==> src/rtl/irst_misr_collector.sv <==
// ---------------------------------------------------------------------------
// irst_misr_collector
//
// After the register file finishes its initial-reset sequence, this block
// walks every register through a dedicated read port and folds the contents
// into a MISR signature. The signature is published on rand_data and stays
// there until a later collection completes and replaces it.
//
// Ports
//   clk            in   rising-edge clock
//   rst            in   synchronous active-high reset
//   irst_done      in   register file initial-reset complete (level)
//   irst_reg_data  in   register contents at irst_rd_addr (combinational)
//   irst_rd_addr   out  register index being sampled (0 outside COLLECT)
//   rearm          in   single-cycle request to leave DONE for IDLE
//   busy           out  high while collecting
//   rand_data      out  completed signature, held after completion
//   rand_valid     out  high while rand_data holds a completed signature
//
// States
//   state   | meaning
//   IDLE    | waiting for irst_done
//   COLLECT | absorbing one register per cycle, cnt = register index
//   DONE    | signature published, waiting for rearm
// ---------------------------------------------------------------------------
module irst_misr_collector #(
    parameter int                    NUM_REGS   = 8,
    parameter int                    DATA_WIDTH = 16,
    parameter int                    SIG_WIDTH  = 32,
    parameter logic [SIG_WIDTH-1:0]  SEED       = 32'h0000_0000,
    parameter logic [SIG_WIDTH-1:0]  POLY       = 32'h04C1_1DB7,
    parameter int                    ADDR_W     = $clog2(NUM_REGS)
) (
    input  logic                  clk,
    input  logic                  rst,
    input  logic                  irst_done,
    input  logic [DATA_WIDTH-1:0] irst_reg_data,
    output logic [ADDR_W-1:0]     irst_rd_addr,
    input  logic                  rearm,
    output logic                  busy,
    output logic [SIG_WIDTH-1:0]  rand_data,
    output logic                  rand_valid
);

    typedef enum logic [1:0] {
        IDLE    = 2'd0,
        COLLECT = 2'd1,
        DONE    = 2'd2
    } state_t;

    localparam logic [ADDR_W-1:0] LAST_IDX = ADDR_W'(NUM_REGS - 1);

    state_t                 state_q, state_d;
    logic [ADDR_W-1:0]      cnt_q, cnt_d;
    logic [SIG_WIDTH-1:0]   sig_q, sig_d;
    logic                   busy_q, busy_d;
    logic [SIG_WIDTH-1:0]   rand_data_q, rand_data_d;
    logic                   rand_valid_q, rand_valid_d;
    logic [SIG_WIDTH-1:0]   sig_next;

    always_ff @(posedge clk) begin
        if (rst) begin
            state_q      <= IDLE;
            cnt_q        <= '0;
            sig_q        <= SEED;
            busy_q       <= 1'b0;
            rand_data_q  <= '0;
            rand_valid_q <= 1'b0;
        end else begin
            state_q      <= state_d;
            cnt_q        <= cnt_d;
            sig_q        <= sig_d;
            busy_q       <= busy_d;
            rand_data_q  <= rand_data_d;
            rand_valid_q <= rand_valid_d;
        end
    end

    always_comb begin
        // One MISR step: shift, fold the outgoing MSB back through POLY,
        // then XOR in the zero-extended register word.
        sig_next = {sig_q[SIG_WIDTH-2:0], 1'b0}
                 ^ (sig_q[SIG_WIDTH-1] ? POLY : '0)
                 ^ {{(SIG_WIDTH-DATA_WIDTH){1'b0}}, irst_reg_data};

        state_d      = state_q;
        cnt_d        = cnt_q;
        sig_d        = sig_q;
        busy_d       = busy_q;
        rand_data_d  = rand_data_q;
        rand_valid_d = rand_valid_q;
        irst_rd_addr = '0;

        case (state_q)
            IDLE: begin
                if (irst_done) begin
                    state_d      = COLLECT;
                    cnt_d        = '0;
                    sig_d        = SEED;
                    busy_d       = 1'b1;
                    rand_valid_d = 1'b0;
                end
            end
            COLLECT: begin
                // irst_done and rearm are deliberately ignored here: once a
                // scan starts it always runs to completion (or reset).
                irst_rd_addr = cnt_q;
                sig_d        = sig_next;
                cnt_d        = cnt_q + ADDR_W'(1);
                if (cnt_q == LAST_IDX) begin
                    rand_data_d  = sig_next;
                    state_d      = DONE;
                    busy_d       = 1'b0;
                    rand_valid_d = 1'b1;
                    cnt_d        = '0;
                end
            end
            DONE: begin
                // rand_data is kept on rearm so the last signature stays
                // visible until a new one replaces it.
                if (rearm) begin
                    state_d      = IDLE;
                    rand_valid_d = 1'b0;
                end
            end
            default: begin
                state_d      = IDLE;
                cnt_d        = '0;
                busy_d       = 1'b0;
                rand_valid_d = 1'b0;
            end
        endcase
    end

    assign busy       = busy_q;
    assign rand_data  = rand_data_q;
    assign rand_valid = rand_valid_q;

endmodule

==> config.mk <==
export PLATFORM = ihp-sg13g2
export DESIGN_NAME = irst_misr_collector
export DESIGN_NICKNAME = d
export VERILOG_FILES = /design/src/rtl/irst_misr_collector.sv
export SDC_FILE = /design/constraint.sdc
export NUM_CORES = 1
export LEC_CHECK = 0
export BUFFER_PORTS_ARGS = -buffer_cell sg13g2_buf_4
export CAP_MARGIN = 20
export CORE_MARGIN = 25
export CORE_UTILIZATION = 25
export DETAILED_ROUTE_END_ITERATION = 7
export GPL_ROUTABILITY_DRIVEN = 0
export PLACE_DENSITY_LB_ADDON = 0.08
export SLEW_MARGIN = 25
export SYNTH_ARGS = -nofsm -noshare
export SYNTH_HDL_FRONTEND = slang
export SYNTH_SLANG_ARGS = --single-unit
==> constraint.sdc <==
create_clock -name clk -period 2.7 [get_ports clk]
set_input_delay 0 -clock clk [delete_from_list [all_inputs] [get_ports clk]]
set_output_delay 0 -clock clk [all_outputs]
set_load 0.005 [all_outputs]
==> flow_summary.json, run 1 <==
{
  "cp_data_arrival_time_ns": 1.62,
  "grt.busiest_layer": "Metal2",
  "cts_buffers": 17,
  "fin_crit_ns": 1.458,
  "path_common_cell": "buf_1",
  "hpwlAfterDp_mm": 9.465,
  "grt.total_usage": 0.04082,
  "port-buffer-count": 56,
  "clockRootBuffer": "buf_8",
  "fin_util": 0.3483,
  "worst_slew_pin_slew_ns": 0.4339,
  "clock_path_buffers": 2,
  "combPwrFrac": 0.040,
  "status": "complete, but fails checks",
  "slowest_delay_ns": 0.24,
  "cap_violations": 0,
  "clock_sinks": 70,
  "taps": 0,
  "vdd_drop_max_mv": 10.65,
  "drc": 0,
  "syn_to_final_growth_pct": 35.39,
  "ant_nets": 0,
  "clock_power_share": 0.453,
  "p_int_mw": 2.370,
  "ys.warnings.count": 1,
  "yosysUniqueCellTypes": 29,
  "routed_wl_mm": 12.08,
  "drive_above_1_share": 0.2516,
  "viasPerCell": 5.025,
  "netlist_area_um2": 5993,
  "p_leak_nw": 995.9,
  "io_pins": 57,
  "seqPwrFrac": 0.508,
  "finalCritPeriodShare": 0.5402,
  "hold_viol": 0,
  "grt_pass1_vias": 2629,
  "whs_ns": 0.01894,
  "critPathSlowestCell": "dfrbpq_1",
  "final_cell_area_um2": 8114,
  "ys_seq_elements": 70,
  "required_ns": 2.87,
  "row_count": 40,
  "p_sw_frac": 0.1591,
  "die_y_um": 204.8,
  "min_path_type": "in -> reg",
  "clk_pin_slew_ns": 0.03,
  "p_per_area_nw_per_um2": 347.5,
  "crit_type": "reg -> reg",
  "maxSlewViolCount": 0,
  "initial_core_util": 0.2572,
  "drtIter0Drc": 49,
  "syn_area_per_cell_um2": 19.52,
  "firstDrtPassIters": 4,
  "htree_levels": 4,
  "gr-usage-metal4": 0,
  "setup_viol": 0,
  "violations": "max-fanout violations",
  "syn_inst": 307,
  "clock_skew_ns": 0.003529,
  "cp_cell_sequence": "nor2b_2 -> buf_1 -> buf_1 -> nand2_2 -> buf_1 -> mux2_1 -> o21ai_1",
  "antenna_found_initial": 0,
  "fp.dieW_um": 204.8,
  "p_switching_mw": 0.4486,
  "drv_fanout": 1,
  "die_area_um2": 41960,
  "grt_use_metal2": 0.1006,
  "fmax_mhz": 685.7,
  "finalWorstSetupSlack_ns": 1.242,
  "grt_max_degree": 17,
  "final.setup.tns_ns": 0,
  "end_kind": "flip-flop",
  "cts_tree": "done",
  "slew_headroom": 0.8269,
  "grt.overflow.total": 0,
  "dpl-instance-area_um2": 7196,
  "worst-path-max-fanout": 8,
  "nets": 485,
  "wl_per_cell_um": 25.54,
  "grt_pass1_wl_mm": 18.40,
  "clock_latency_ns": 0.29,
  "rsz0062_at_grt": "no",
  "fp.coreArea_um2": 23300,
  "vias": 2377,
  "start_kind": "flip-flop",
  "metal3_usage": 0.06624,
  "diodes": 0,
  "place_ws_ns": 1.236,
  "yosysSeqAreaShare": 0.5723
}
[cell families (layout without fill, tap and decap cells)]
family / after synthesis / after routing / synth area share
multiplexers: 9 / 9 / 0.02725
buffers and inverters: 25 / 122 / 0.05662
other: 1 / 70 / 0.001211
XOR/XNOR: 22 / 22 / 0.05329
AO/OA/AOI/OAI: 62 / 62 / 0.1131
flip-flops: 70 / 70 / 0.5723
AND/OR/NAND/NOR: 118 / 118 / 0.1762
[power groups by stage]
| stage | Combinational [mW] | Sequential [mW] | Clock [mW] |
|---|---|---|---|
| after floorplan | 0.0696 | 1.44 | 0 |
| after global placement | 0.106 | 1.44 | 0 |
| after detailed placement | 0.106 | 1.44 | 0 |
| after CTS | 0.113 | 1.43 | 1.30 |
| after global routing | 0.125 | 1.43 | 1.35 |
| final | 0.111 | 1.43 | 1.28 |
[what timing repair did]
action | 4_1_cts | 5_1_grt
hold endpoints to repair | 15 | 0
hold buffers | 7 | 0
setup buffers | 0 | 0
resized for setup | 0 | 0
[worst max-delay path, delay by kind of cell (launching register included)]
| family | cells | cell delay [ns] |
|---|---|---|
| muxes | 1 | 0.19 |
| DFF | 1 | 0.24 |
| buffers and inverters | 3 | 0.56 |
| AOI/OAI and AO/OA | 1 | 0.09 |
| and+or+nand+nor | 2 | 0.25 |
[layout make-up]
| cell class | count | area, um2 |
|---|---|---|
| inverters | 2 | 10.89 |
| repair buffers | 93 | 1145 |
| tie cells | 70 | 508.0 |
| fillers | 1518 | 15180 |
| flip-flops and latches | 70 | 3429 |
| multi-input cells | 211 | 2217 |
| clock inverters | 10 | 54.43 |
| clock buffers | 17 | 749.3 |
[cell usage in the layout, fill, tap and decap left out, types with 14 or more instances in the layout]
| cell | count |
|---|---|
| dfrbpq_1 | 70 |
| tiehi | 70 |
| buf_4 | 56 |
| nor2_1 | 41 |
| nand2_1 | 31 |
| buf_1 | 30 |
| a22oi_1 | 25 |
| buf_16 | 16 |
| nand2_2 | 14 |
[per-stage QoR]
stage,power [mW],instances
floorplan,1.512,376
global placement,1.550,439
detailed placement,1.550,439
CTS,2.848,473
global route,2.907,473
finish,2.820,473
[per-layer routing]
| layer | wire, um | vias up |
|---|---|---|
| Metal1 | - | 1347 |
| Metal2 | 6780 | 1024 |
| Metal3 | 5286 | 6 |
| Metal4 | 13 | 0 |
| Metal5 | 0 | - |
[flip-flops by register name (all words and copies together) (netlist names)]
signal	flops
busy	1
cnt_q	3
state_q	1
sig_q	32
rand_data	32
rand_valid	1
[synth_stat cells]
| master | n | area [um2] |
|---|---|---|
| mux2_1 | 9 | 163.3 |
| nand2b_2 | 1 | 14.52 |
| nor2_1 | 41 | 297.6 |
| buf_2 | 7 | 63.50 |
| a21oi_2 | 13 | 188.7 |
| nor2_2 | 8 | 87.09 |
| and2_2 | 1 | 10.89 |
| nor2b_1 | 1 | 9.072 |
| dfrbpq_1 | 70 | 3429 |
| nand2_2 | 14 | 152.4 |
| nand2_1 | 31 | 225.0 |
| or3_1 | 1 | 12.70 |
| nor3_1 | 5 | 45.36 |
| and3_1 | 1 | 12.70 |
| buf_4 | 1 | 14.52 |
| nor2b_2 | 1 | 12.70 |
| nor3_2 | 8 | 130.6 |
| buf_8 | 4 | 94.35 |
| inv_1 | 2 | 10.89 |
| o21ai_1 | 11 | 99.79 |
| a22oi_1 | 25 | 271.2 |
| and2_1 | 4 | 36.29 |
| xor2_1 | 12 | 174.2 |
| xnor2_1 | 10 | 145.2 |
| a21oi_1 | 13 | 117.9 |
| buf_1 | 9 | 65.32 |
| buf_16 | 2 | 90.72 |
| nand2b_1 | 1 | 9.072 |
| tiehi | 1 | 7.258 |
[final timing paths]
path,from,to,slack (ns),depth (start not counted)
worst max-delay path,state_q[0],rand_data[5],1.24,7
worst min-delay path,irst_reg_data[6],sig_q[6],0.02,4
worst max register to register,state_q[0],rand_data[5],1.24,7
worst min register to register,rand_data[1],rand_data[1],0.28,2
(Power assumes the default switching activity.)
==> run 2, diff against run 1 <==
Clock period 2.7 ns to 1.51 ns, I/O delays scaled along.
==> run 2 against run 1 <==
Effect of this change:
- cell area about the same
- the run still ends with max-fanout violations unresolved
- combinational power increased by 78%
- cell count did not move
- total power increased by 79%
- critical path type unchanged
- via count stayed put
==> flow_summary.json, run 2 (synthesis gave the netlist of run 1 again) <==
{
  "dr_wl_metal4_um": 60,
  "violations": "max-fanout violations",
  "routed_wl_mm": 12.02,
  "required_ns": 1.68,
  "crit_type": "reg -> reg",
  "fin_crit_ns": 1.286,
  "syn_to_final_growth_pct": 35.33,
  "p_leak_nw": 992.3,
  "drtIter0Drc": 45,
  "diodes": 0,
  "hold_viol": 0,
  "finalCritPeriodShare": 0.8516,
  "seq_area_um2": 3429,
  "grt_pass1_vias": 2679,
  "fp.coreArea_um2": 23300,
  "p_per_area_nw_per_um2": 621.5,
  "clk_pin_slew_ns": 0.03,
  "cts_tree": "done",
  "whs_ns": 0.02373,
  "drv_fanout": 1,
  "grt.total_usage": 0.04084,
  "drt-metal2-wl_mm": 6.688,
  "end_kind": "flip-flop",
  "clock_path_buffers": 2,
  "htree_levels": 4,
  "port-buffer-count": 56,
  "cts-resized-gates": 0,
  "drive_above_1_share": 0.2579,
  "cp_data_arrival_time_ns": 1.46,
  "start_kind": "flip-flop",
  "antenna_found_initial": 0,
  "grt_max_degree": 17,
  "min_path_type": "in -> reg",
  "multi_input_area_um2": 2217,
  "cts_buffers": 17,
  "vdd_drop_max_mv": 9.453,
  "worst-path-max-fanout": 8,
  "maxSlewViolCount": 0,
  "grt_pass1_wl_mm": 18.65,
  "wl_metal3_mm": 5.257,
  "wl_per_cell_um": 25.40,
  "final_cell_mix": "dfrbpq_1, tiehi, buf_4",
  "hpwlAfterDp_mm": 9.457,
  "drc": 0,
  "viasPerCell": 5.025,
  "fp.dieW_um": 204.8,
  "clock_skew_ns": 0.007215,
  "final.setup.tns_ns": 0,
  "setup_viol": 0,
  "slew_headroom": 0.8958,
  "row_count": 40,
  "vias": 2377,
  "clockRootBuffer": "buf_8",
  "clock_latency_ns": 0.30,
  "die_area_um2": 41960,
  "taps": 0,
  "status": "complete, but fails checks",
  "die_y_um": 204.8,
  "io_pins": 57,
  "initial_core_util": 0.2572,
  "firstDrtPassIters": 4,
  "cap_violations": 0,
  "ant_nets": 0,
  "fmax_mhz": 777.6,
  "fillCellCount": 1529,
  "rsz0062_at_grt": "no",
  "worst_slew_pin_slew_ns": 0.2614,
  "nets": 485,
  "clock_sinks": 70,
  "grt.overflow.total": 0,
  "regToRegSetupSlack_ns": 0.22,
  "dp.cells": 440,
  "stdcell_count": 473
}
==> run 2: changes by cell type in the layout (fill, tap and decap cells not counted) <==
| cell | change |
|---|---|
| buf_1 | -2 |
| buf_2 | +3 |
| dlygate4sd3_1 | -1 |
==> run 2: routing by layer <==
metal,track usage,part of all wire,up-vias
Metal4,0,0.0050,2
Metal2,0.1018,0.56,1023
Metal5,0,0.00067,-
Metal1,-,-,1340
Metal3,0.06542,0.44,12
==> run 2: final timing paths <==
| kind | startpoint | to | depth (start not counted) |
|---|---|---|---|
| worst max-delay path | state_q[0] | sig_q[29] | 6 |
| worst min-delay path | irst_reg_data[10] | rand_data[10] | 4 |
| worst max register to register | state_q[0] | sig_q[29] | 6 |
| worst min register to register | rand_data[1] | rand_data[1] | 2 |
==> run 2: layout make-up <==
| cell class | count | area share |
|---|---|---|
| clock buffers | 17 | 0.09239 |
| multi-input cells | 211 | 0.2734 |
| tie cells | 70 | 0.06264 |
| clock inverters | 10 | 0.006711 |
| repair buffers | 93 | 0.1407 |
| inverters | 2 | 0.001342 |
| flip-flops and latches | 70 | 0.4228 |
==> run 2: stage by stage <==
stage	total power, mW	cell area [um2]	util	setup slack [ns]
2_1_floorplan	2.703	6494	-	0.5865
3_3_place_gp	2.773	7209	0.3094	0.2588
3_5_place_dp	2.773	7209	0.3094	0.2280
4_1_cts	5.097	8110	0.3481	0.2027
5_1_grt	5.200	8110	0.3481	0.07255
6_report	5.041	8110	0.3481	0.2241
==> run 2: repair_timing <==
item	4_1_cts	5_1_grt
hold endpoints to repair	12	0
hold buffers	6	0
setup buffers	0	0
==> run 2: worst max-delay path, stage by stage (launching register included) <==
cell	delay, ns
dfrbpq_1	0.24
nor2b_2	0.21
buf_1	0.19
buf_1	0.16
buf_1	0.19
a22oi_1	0.11
nor2_1	0.06
==> run 2: power by group <==
| part | switching [mW] | internal [mW] | total (mW) |
|---|---|---|---|
| combinational | 0.110 | 0.0879 | 0.198 |
| sequential | 0.0139 | 2.55 | 2.56 |
| clock | 0.678 | 1.60 | 2.28 |
==> run 3, diff against run 2 <==
Settings changed: ABC_AREA set to 1.
==> run 3 against run 2 <==
Effect of this change:
- sequential power hardly changed
- clock skew is 0.0032 ns lower
- synthesized cell count is 30% higher
- critical path depth is 1 higher
- total power is 0.26% higher
- largest power group unchanged
- the run still ends with max-fanout violations unresolved
==> flow_summary.json, run 3 <==
{
  "status": "complete, but fails checks",
  "violations": "max-fanout violations",
  "initial_core_util": 0.2558,
  "hpwlAfterDp_mm": 10.13,
  "syn_inst": 400,
  "cp_data_arrival_time_ns": 1.34,
  "port-buffer-count": 56,
  "vdd_drop_max_mv": 4.513,
  "cts-resized-gates": 0,
  "worst_slew_pin_slew_ns": 0.4138,
  "p_leak_nw": 1024,
  "rsz0062_at_grt": "no",
  "start_kind": "flip-flop",
  "row_count": 41,
  "grt_max_degree": 17,
  "stdcell_count": 581,
  "grt.overflow.total": 0,
  "htree_levels": 4,
  "synth_top_cell_by_area": "dfrbpq_1",
  "finalCritPeriodShare": 0.7787,
  "final_cell_mix": "nand2_1, dfrbpq_1, tiehi",
  "clk_pin_slew_ns": 0.03,
  "worst-path-max-fanout": 8,
  "whs_ns": 0.03809,
  "grt_pass1_wl_mm": 20.18,
  "synth_area_leaders": "dfrbpq_1, nand2_1, a21oi_1",
  "final.setup.tns_ns": 0,
  "syn_area_per_cell_um2": 15.56,
  "end_kind": "flip-flop",
  "crit_type": "reg -> reg",
  "fin_util": 0.3529,
  "fmax_mhz": 850.4,
  "drive_above_1_share": 0.1429,
  "drv_fanout": 1,
  "cts_setup_buffers": 0,
  "synth_ff_type": "dfrbpq_1",
  "die_y_um": 207.8,
  "final_common_cell": "nand2_1",
  "fin_crit_ns": 1.176,
  "syn_to_final_growth_pct": 37.93,
  "yosysSeqAreaShare": 0.5510,
  "viasPerCell": 4.926,
  "yosysUniqueCellTypes": 19,
  "p_per_area_nw_per_um2": 588.8,
  "taps": 0,
  "dp.cells": 540,
  "hold_viol": 0,
  "antenna_found_initial": 0,
  "nets": 593,
  "clock_sinks": 70,
  "ys.warnings.count": 1,
  "fp.coreArea_um2": 24330,
  "routed_wl_mm": 12.85,
  "synth_top_area_frac": 0.5510,
  "io_pins": 57,
  "vias": 2862,
  "ant_nets": 0,
  "maxSlewViolCount": 0,
  "firstDrtPassIters": 4,
  "clockRootBuffer": "buf_8",
  "fillCellCount": 1630,
  "clock_skew_ns": 0.004006,
  "cts_buffers": 17,
  "cts_tree": "done",
  "drc": 0,
  "diodes": 0,
  "die_area_um2": 43170,
  "ys_seq_elements": 70,
  "required_ns": 1.68,
  "synth.most_common_cell": "nand2_1",
  "slew_headroom": 0.8350,
  "drtIter0Drc": 97,
  "grt_pass1_vias": 3080,
  "grt.total_usage": 0.04305,
  "clock_latency_ns": 0.30,
  "clock_path_buffers": 2,
  "setup_viol": 0,
  "ys_top_cells_by_count": "nand2_1, dfrbpq_1, a21oi_1",
  "fp.dieW_um": 207.8,
  "wl_per_cell_um": 22.12,
  "cap_violations": 0,
  "netlist_area_um2": 6223,
  "holdBufCountCts": 14,
  "min_path_type": "in -> reg"
}
run 3: worst paths after layout:
path / slack [ns] / end / from / depth (start not counted)
max: 0.33 / rand_data[4] / sig_q[31] / 7
min reg2reg: 0.30 / rand_data[13] / rand_data[13] / 2
min: 0.04 / rand_data[2] / irst_reg_data[2] / 5
max reg2reg: 0.33 / rand_data[4] / sig_q[31] / 7
run 3: report_power, final:
| part | total, mW | switching (mW) | internal (mW) |
|---|---|---|---|
| logic | 0.218 | 0.124 | 0.0945 |
| clock network | 2.27 | 0.668 | 1.60 |
| registers | 2.56 | 0.0159 | 2.55 |
run 3: cell type report:
type                            count  area (um2)  share of cell area
Multi-Input combinational cell    265        2253              0.2625
Clock buffer                       17       749.3             0.08730
Sequential cell                    70        3429              0.3995
Inverter                           42       239.5             0.02790
Clock inverter                     10       54.43            0.006341
Tie cell                           70       508.0             0.05918
Timing Repair Buffer              107        1350              0.1573
run 3: logic make-up after synthesis:
logic type	after synthesis	synth area share
buffers and inverters	64	0.08571
XOR/XNOR	17	0.03965
AO/OA/AOI/OAI	89	0.1297
other	1	0.001166
flip-flops	70	0.5510
AND/OR/NAND/NOR	159	0.1927
run 3: through the flow:
stage	total power, mW	cell area (um2)	setup WS, ns
after floorplan	2.700	6724	0.6026
after global placement	2.782	7552	0.2774
after detailed placement	2.782	7552	0.2826
after CTS	5.109	8584	0.2773
after global routing	5.223	8584	0.1855
final	5.054	8584	0.3341
run 3: routing by layer:
layer   share of wire  up-vias  wire length, um  global-route usage
Metal5              0        -                0                   0
Metal4         0.0033        0               42                   0
Metal3           0.48       12             6207             0.07438
Metal2           0.51     1229             6598              0.1003
Metal1              -     1621                -                   -
run 3: critical path, cell delays in order (launching register included):
cell and delay, ns:
dfrbpq_1 0.32, inv_1 0.17, buf_1 0.15, nand2_1 0.05
nand3_1 0.07, nand2_1 0.10, nand2_1 0.11, a21oi_1 0.08
